## config.mk

```make
export PLATFORM = asap7
export DESIGN_NAME = rtc_timer_10ms
export DESIGN_NICKNAME = d
export VERILOG_FILES = /design/src/rtl/rtc_timer_10ms.sv
export SDC_FILE = /design/constraint.sdc
export NUM_CORES = 1
export LEC_CHECK = 0
export BUFFER_PORTS_ARGS = -buffer_cell BUFx4_ASAP7_75t_R
export CAP_MARGIN = 20
export CORE_ASPECT_RATIO = 1.2
export CORE_MARGIN = 0.5
export CORE_UTILIZATION = 54
export CORNER = BC
export CTS_CLUSTER_DIAMETER = 20
export DETAILED_ROUTE_END_ITERATION = 10
export PLACE_DENSITY = 0.82
export SLEW_MARGIN = 20
export SYNTH_ARGS = -nofsm -noshare
export SYNTH_HDL_FRONTEND = slang
export SYNTH_SLANG_ARGS = --single-unit
```

## constraint.sdc

```tcl
# times in ps, capacitances in fF
create_clock -name i_sclk -period 290 [get_ports i_sclk]
set_clock_uncertainty 10 [all_clocks]
set_input_delay 87 -clock i_sclk [delete_from_list [all_inputs] [get_ports i_sclk]]
set_output_delay 87 -clock i_sclk [all_outputs]
set_load 2 [all_outputs]
```

## src/rtl/rtc_timer_10ms.sv

```systemverilog
// Base time reference for the stopwatch: square wave inverted every TOGGLE_COUNT
// enabled clocks, plus a one-cycle strobe marking each inversion.
module rtc_timer_10ms #(
  parameter int CLK_FREQ_HZ  = 100_000_000,
  parameter int TOGGLE_MS    = 10,
  parameter int TOGGLE_COUNT = CLK_FREQ_HZ / 1000 * TOGGLE_MS,
  localparam int CNT_W       = (TOGGLE_COUNT > 1) ? $clog2(TOGGLE_COUNT) : 1
) (
  input  logic i_sclk,
  input  logic i_reset,
  input  logic i_timerenb,
  output logic o_base_tick,
  output logic o_tick_pulse
);

  generate
    if (TOGGLE_COUNT < 1) begin : g_bad_count
      $error("rtc_timer_10ms: TOGGLE_COUNT must be >= 1");
    end
  endgenerate

  localparam logic [CNT_W-1:0] TERM_CNT = CNT_W'(TOGGLE_COUNT - 1);

  logic [CNT_W-1:0] cnt_q;
  logic [CNT_W-1:0] cnt_d;
  logic             tick_q;
  logic             tick_d;
  logic             pulse_q;
  logic             pulse_d;

  // A paused counter keeps its partial count so every inversion costs exactly TOGGLE_COUNT enabled edges.
  always_comb begin
    cnt_d   = cnt_q;
    tick_d  = tick_q;
    pulse_d = 1'b0;
    if (i_timerenb) begin
      if (cnt_q == TERM_CNT) begin
        cnt_d   = {CNT_W{1'b0}};
        tick_d  = ~tick_q;
        pulse_d = 1'b1;
      end else begin
        cnt_d   = cnt_q + CNT_W'(1);
        tick_d  = tick_q;
        pulse_d = 1'b0;
      end
    end else begin
      cnt_d   = cnt_q;
      tick_d  = tick_q;
      pulse_d = 1'b0;
    end
  end

  // State registers; reset overrides enable.
  always_ff @(posedge i_sclk) begin
    if (i_reset) begin
      cnt_q   <= {CNT_W{1'b0}};
      tick_q  <= 1'b0;
      pulse_q <= 1'b0;
    end else begin
      cnt_q   <= cnt_d;
      tick_q  <= tick_d;
      pulse_q <= pulse_d;
    end
  end

  assign o_base_tick  = tick_q;
  assign o_tick_pulse = pulse_q;

endmodule

```

# Yosys cells after proc, flatten, opt, wreduce, memory -nomap -nowiden
# Index checks and enable logic that the tools add are counted.
dict set report word_totals {
  regBits 22
  out_inout_bits 2
  wordCells 11
}
dict set report op_classes {
  addsub 1
  eq_ne 1
  mux 2
  bitwise_logic 2
  n_reduce_logical 2
}
# operator n
set ops {}
lappend ops {{$add A20 B1 Y20 const B} 1}
lappend ops {{$eq A20 B20 Y1 const B} 1}
lappend ops {{$mux W20} 1}
lappend ops {{$not A1 Y1} 2}
lappend ops {{$reduce_and A2 Y1} 1}
lappend ops {{$reduce_or A2 Y1} 1}
lappend ops {{$mux W1} 1}

# Depth between registers and ports, before layout
# Gate-level depths: netlist of the first run.
dict set report depth {
  ltp_word 2
  mapped_depth 6
  depth_no_buf 5
}

# Least setup slack after synthesis of the first run
# No wires, ideal clock.
dict set report synth_timing {
  kind {in2reg}
  from {in i_timerenb}
  to {reg cnt_q[17]}
  t_arrival_ps 220.8
  path_slack_ps 44.1
  path_stages 6
  n_path_buf 1
  cell_sequence {INVx2 OR5x1 BUFx3 OR5x1 XOR2x2 AND2x2}
}
# item line
set synth_rtl {}
lappend synth_rtl {{start, declared} 11} ;# input logic i_timerenb,
lappend synth_rtl {{end signal, assigned} 56} ;# cnt_q <= {CNT_W{1'b0}};
lappend synth_rtl {{end signal, assigned} 60} ;# cnt_q <= cnt_d;
lappend synth_rtl {{end, declared} 24} ;# logic [CNT_W-1:0] cnt_q;

==> out/results.txt, run 1 <==
Vias in the first global route - 884
Setup CP Type - in -> reg
Initial drt markers - 6
Setup crit start - i_timerenb
Setup TNS - 0 ps
Std cell rows - 21
PwrDens - 10100 mW/mm2
CTS tree - done
Tot GR Track Use - 7.40%
Leakage Power - 10.2 nW
Largest net degree at the start of global routing - 16
DR DRC count - 0
Warnings, synthesis - 1
Die area - 39.3 um2
# hold bufs at CTS - 0
Cts bufs inserted - 3
Routed wl M4 - 12 um
CP arrival - 249 ps
CP Max Fanout - 9
Prevailing post-synth register cell - DFFHQNx1
# diodes - 0
GRT overflow - 0
Critical path destination - cnt_q[17]$_SDFFE_PP0P_
TritonCTS Sinks - 22
Final Max Slew Viols - 0
Port bufs - 4
Initial core utilization - 55.5%
Top cell type by total area after synthesis - DFFHQNx1
# setup viols final - 0
Critical path required time - 307 ps
Final wirelength - 205 um
Worst r2r dst - cnt_q[16]$_SDFFE_PP0P_
Fraction of layout cells with a size suffix above 1 - 34.5%
Yosys top cell area share - 42.9%
Core ar. - 26.9 um2
Setup repair after global routing missed its margin - false
Syn_nets - 112
Max Fclk - 4.30 GHz
Critical Path Source Type - input pin
Hold Path Stages - 2
R2R depth - 5
Clock buffer depth - 2
#FFs+latches synth - 22
Design Area, Final - 16.9 um2
Measured slew at the worst slew-check pin - 42.8 ps
Die W - 5.80 um
M2 Wirelength - 82 um
Area Overhead vs Synth - 12.9%
Setup slack, reg-to-reg - 74 ps
Worst relative slew slack - 86.6%
Sequential area share after synthesis - 42.9%
Clock latency on the worst-skew pair - 35 ps
Area contributors post-synth - DFFHQNx1, XOR2x2, OR3x1
Post-Syn Instances - 109
Distinct cells, synth - 24
Fin crit period - 232 ps
Placed inst area - 16.7 um2
GPL Wtd Cong - 0.480
Start of the worst register-to-register path - cnt_q[9]$_SDFFE_PP0P_
Setup crit end kind - flip-flop
Avg WL per Cell - 1.30 um
FFs w/ async S/R, synth - 0%
DRT antenna net count - 0
CTS H-tree depth - 1
Final period util - 80.2%
HPWL Detailed - 155 um
M3 WL - 106 um
# fillers - 153
VDD IR max - 3.71 mV
Hold WC Path Type - reg -> reg
Clock root cell - BUFx2
First-pass GRT wire length - 364 um
Status - finished, final reports clean
Average size of a mapped cell - 0.137 um2
Max-Cap Viols - 0
Via count - 920
Final #Nets - 121
DR pass1 iterations - 2
Final Hold Vio Count - 0
Die Y - 6.77 um
Clk pin slew, worst setup/hold paths - 26 ps
Post-CTS Setup Inserts - 0
Synth Cell Area - 15.0 um2
Cts repair resizes - 0
Io pins - 5
Vias per cell - 5.82
[worst min path at each step]
stage | startpoint | endpoint | slack [ps]
after global placement | cnt_q[3]$_SDFFE_PP0P_ | cnt_q[3]$_SDFFE_PP0P_ | 35
after detailed placement | cnt_q[3]$_SDFFE_PP0P_ | cnt_q[3]$_SDFFE_PP0P_ | 36
after floorplan | cnt_q[3]$_SDFFE_PP0P_ | cnt_q[3]$_SDFFE_PP0P_ | 34
after global routing | cnt_q[3]$_SDFFE_PP0P_ | cnt_q[3]$_SDFFE_PP0P_ | 38
after CTS | cnt_q[3]$_SDFFE_PP0P_ | cnt_q[3]$_SDFFE_PP0P_ | 37
final | cnt_q[3]$_SDFFE_PP0P_ | cnt_q[3]$_SDFFE_PP0P_ | 37
[logic make-up (layout without fill, tap and decap cells)]
group	Yosys count	count (layout)	synth area share, %
and+or+nand+nor	53	53	33.2
DFF	22	22	42.9
buffers and inverters	13	20	4.39
xor gates and xnor gates	11	11	11.8
AOI/OAI and AO/OA	10	10	7.70
[layout make-up]
class / instances / area, um2 / area share (%)
well taps: 42 / 1.22 / 7.25
clock buffers: 3 / 0.219 / 1.30
repair buffers: 6 / 0.642 / 3.80
inverters: 11 / 0.496 / 2.94
multi-input cells: 74 / 7.89 / 46.7
flip-flops and latches: 22 / 6.42 / 38.0
[registers in the layout, indices dropped and copies added (netlist names)]
name	cells
o_tick_pulse	1
o_base_tick	1
cnt_q	20
[worst max-delay path: stages]
cell and delay, ps:
BUFx4 16, INVx2 7, OR5x1 43, BUFx6f 23
OR5x1 33, XOR2x2 25, AND2x2 14
[power breakdown]
group | switching [W] | internal (W)
Combinational | 0.00000328 | 0.00000399
Sequential | 0.00000124 | 0.000115
Clock | 0.0000331 | 0.0000142
[routing by layer]
metal / global-route usage, % / vias to the layer above / part of all wire, %
M2: 15.7 / 488 / 40
M4: 2.04 / 7 / 5.9
M6: 0 / 0 / 0
M7: 0 / - / 0
M3: 16.0 / 36 / 52
M1: - / 389 / -
M5: 2.21 / 0 / 1.5
[synthesized netlist by cell type, types with 3 or more instances]
master,number
OR3x1,13
XOR2x2,9
AND2x2,11
AND3x1,8
INVx1,10
NAND2x1,3
OR2x2,3
OAI21x1,8
DFFHQNx1,22
OR4x1,5
[layout by cell type, fill, tap and decap left out]
cell      synthesis  routed
DFFHQNx1         22      22
OR3x1            13      13
AND2x2           11      11
INVx1            10      10
XOR2x2            9       9
OAI21x1           8       8
AND3x1            8       8
OR4x1             5       5
BUFx4             0       4
OR2x2             3       3
NAND2x1           3       3
BUFx2             1       3
OR5x1             2       2
XNOR2x2           2       2
AND4x1            2       2
INVx2             1       1
OR3x2             1       1
OR5x2             1       1
NOR2x1            1       1
AND5x1            1       1
NAND3x1           1       1
OA21x2            1       1
OA211x2           1       1
AND3x2            1       1
BUFx6f            0       1
BUFx3             1       1
[per-stage QoR]
step | utilization, % | std cells | worst slack [ps] | hold slack (ps) | power (W)
6_report | 62.7 | 158 | 57.5 | 36.7 | 0.000171
3_3_place_gp | 61.9 | 155 | 19.0 | 35.3 | 0.000128
4_1_cts | 62.7 | 158 | 58.6 | 36.6 | 0.000171
5_1_grt | 62.7 | 158 | 56.3 | 38.3 | 0.000176
2_1_floorplan | - | 109 | 44.1 | 34.0 | 0.000126
3_5_place_dp | 61.9 | 155 | 16.2 | 35.6 | 0.000128
(Power assumes the default switching activity.)
==> run 2: changes to the inputs <==
--- a/config.mk
+++ b/config.mk
@@ -9,11 +9,11 @@
 export CAP_MARGIN = 20
 export CORE_ASPECT_RATIO = 1.2
 export CORE_MARGIN = 0.5
-export CORE_UTILIZATION = 54
+export CORE_UTILIZATION = 53
 export CORNER = BC
 export CTS_CLUSTER_DIAMETER = 20
 export DETAILED_ROUTE_END_ITERATION = 10
-export PLACE_DENSITY = 0.82
+export PLACE_DENSITY = 0.84
 export SLEW_MARGIN = 20
 export SYNTH_ARGS = -nofsm -noshare
 export SYNTH_HDL_FRONTEND = slang
==> constraint.sdc (replaced) <==
# times in ps, capacitances in fF
create_clock -name i_sclk -period 210 [get_ports i_sclk]
set_clock_uncertainty 10 [all_clocks]
set_input_delay 63 -clock i_sclk [delete_from_list [all_inputs] [get_ports i_sclk]]
set_output_delay 63 -clock i_sclk [all_outputs]
set_load 2 [all_outputs]
==> run 2 against run 1 <==
Utilization increased by 5.1 points. Register-to-register slack got worse by 70 ps. Count of clock-buffer cells in the layout unchanged. Critical endpoint unchanged. Critical path type is now reg -> reg. Combinational power increased by 120%.
==> out/results.txt, run 2 (synthesized netlist as in run 1, its figures left out) <==
Hold WC Path Type - in -> reg (was reg -> reg)
Clock latency on the worst-skew pair - 35 ps (about the same)
# setup viols final - 0 (unchanged)
Clk pin slew, worst setup/hold paths - 26 ps (about the same)
Area Overhead vs Synth - 23.4% (was 12.9%)
Clock buffer depth - 2 (unchanged)
Final worst slack - 3.41 ps (was 57.5 ps)
Die Y - 6.82 um (was 6.77 um)
FF+latch area - 6.42 um2 (unchanged)
DRT antenna net count - 0 (unchanged)
Fraction of layout cells with a size suffix above 1 - 42.9% (was 34.5%)
Vias in the first global route - 989 (was 884)
Final Util - 67.7% (was 62.7%)
Fin crit period - 207 ps
Via count - 1014 (was 920)
Largest register by flop count - cnt_q (unchanged)
Number of flip-flops in the largest register - 20 (unchanged)
GRT overflow - 0 (unchanged)
Cts bufs inserted - 3 (unchanged)
VDD IR max - 6.94 mV (was 3.71 mV)
CTS H-tree depth - 1 (unchanged)
Initial drt markers - 4 (was 6)
Tot GR Track Use - 7.99% (was 7.40%)
CP Max Fanout - 7 (was 9)
# fillers - 142 (was 153)
Final Hold Vio Count - 0 (unchanged)
CP arrival - 225 ps (was 249 ps)
Measured slew at the worst slew-check pin - 37.0 ps (was 42.8 ps)
Initial core utilization - 54.9% (was 55.5%)
Max-Cap Viols - 0 (unchanged)
Setup crit end kind - flip-flop (unchanged)
DR DRC count - 0 (unchanged)
PwrDens - 13100 mW/mm2 (was 10100 mW/mm2)
Status - finished, final reports clean (unchanged)
Avg WL per Cell - 1.30 um (about the same)
Clock root cell - BUFx2 (unchanged)
DR pass1 iterations - 2 (unchanged)
Total power - 0.000242 W (was 0.000171 W)
Final #Nets - 138 (was 121)
Cts repair resizes - 0 (unchanged)
Final Max Slew Viols - 0 (unchanged)
Std cell rows - 21 (unchanged)
TritonCTS Sinks - 22 (unchanged)
CTS tree - done (unchanged)
Critical path required time - 228 ps (was 307 ps)
Commonest non-fill, non-tap cells in the layout - DFFHQNx1, BUFx3, OR3x1 (was DFFHQNx1, OR3x1, AND2x2)
Core ar. - 27.3 um2 (was 26.9 um2)
Post-CTS Setup Inserts - 0 (unchanged)
# diodes - 0 (unchanged)
Setup repair after global routing missed its margin - false (unchanged)
Final wirelength - 227 um (was 205 um)
Setup TNS - 0 ps (unchanged)
Die W - 5.85 um (was 5.80 um)
Max Fclk - 4.84 GHz
Io pins - 5 (unchanged)
Die area - 39.9 um2 (was 39.3 um2)
GPL Wtd Cong - 0.477 (was 0.480)
Vias per cell - 5.79 (was 5.82)
Port bufs - 4 (unchanged)
Setup CP Type - reg -> reg (was in -> reg)
Largest net degree at the start of global routing - 15 (was 16)
Final period util - 98.4%
# hold bufs at CTS - 0 (unchanged)
Critical Path Source Type - flip-flop (was input pin)
HPWL Detailed - 184 um (was 155 um)
Area taken by multi-input logic gates - 7.89 um2 (unchanged)
Leakage Power - 12.4 nW (was 10.2 nW)
Most common cell after layout, fill and taps aside - DFFHQNx1 (unchanged)
DP Worst Slack - -24.6 ps (was 16.2 ps)
First-pass GRT wire length - 396 um (was 364 um)
Worst relative slew slack - 88.4% (was 86.6%)
-- run 2: cell count changes in the layout (fill, tap and decap cells not counted), sizes merged --
cell and change:
BUF +17
-- run 2: power breakdown --
| group | leakage [nW] | internal [W] | switching, W |
|---|---|---|---|
| clock network | 0.130 | 0.0000196 | 0.0000464 |
| registers | 3.62 | 0.000159 | 0.00000104 |
| logic | 8.66 | 0.00000899 | 0.00000676 |
| total | 12.4 | 0.000187 | 0.0000542 |
-- run 2: critical path, cell delays in order, from the launching register on --
cell and delay (ps):
DFFHQNx1 47, OR3x1 30, OR3x1 36, OR5x1 37
XOR2x2 25, AND2x2 14
-- run 2: final timing paths --
check | cells after the start | slack, ps | startpoint | endpoint
max | 5 | 3 | cnt_q[5]$_SDFFE_PP0P_ | cnt_q[17]$_SDFFE_PP0P_
min | 3 | 35 | i_reset | o_tick_pulse$_SDFF_PP0_
max reg2reg | 5 | 3 | cnt_q[5]$_SDFFE_PP0P_ | cnt_q[17]$_SDFFE_PP0P_
min reg2reg | 2 | 37 | cnt_q[3]$_SDFFE_PP0P_ | cnt_q[3]$_SDFFE_PP0P_
-- run 2: stage by stage --
stage,hold WS [ps],cells,area [um2]
2_1_floorplan,34.0,109,15.0
3_3_place_gp,35.5,172,18.2
3_5_place_dp,36.0,172,18.2
4_1_cts,34.9,175,18.5
5_1_grt,35.2,175,18.5
6_report,34.9,175,18.5
-- run 2: metal layers --
| layer | up-vias | part of all wire (%) | wire (um) | global-route usage [%] |
|---|---|---|---|---|
| M1 | 423 | - | - | - |
| M2 | 549 | 36 | 82 | 15.2 |
| M3 | 33 | 56 | 128 | 18.8 |
| M4 | 9 | 4.8 | 11 | 1.49 |
| M5 | 0 | 2.2 | 5 | 3.21 |
| M6 | 0 | 0 | 0 | 0 |
| M7 | - | 0 | 0 | 0 |
-- run 2: layout make-up --
type,count,area share [%]
Timing Repair Buffer,23,11.5
Sequential cell,22,34.8
Multi-Input combinational cell,74,42.7
Clock buffer,3,1.18
Tap cell,42,6.64
Inverter,11,3.16
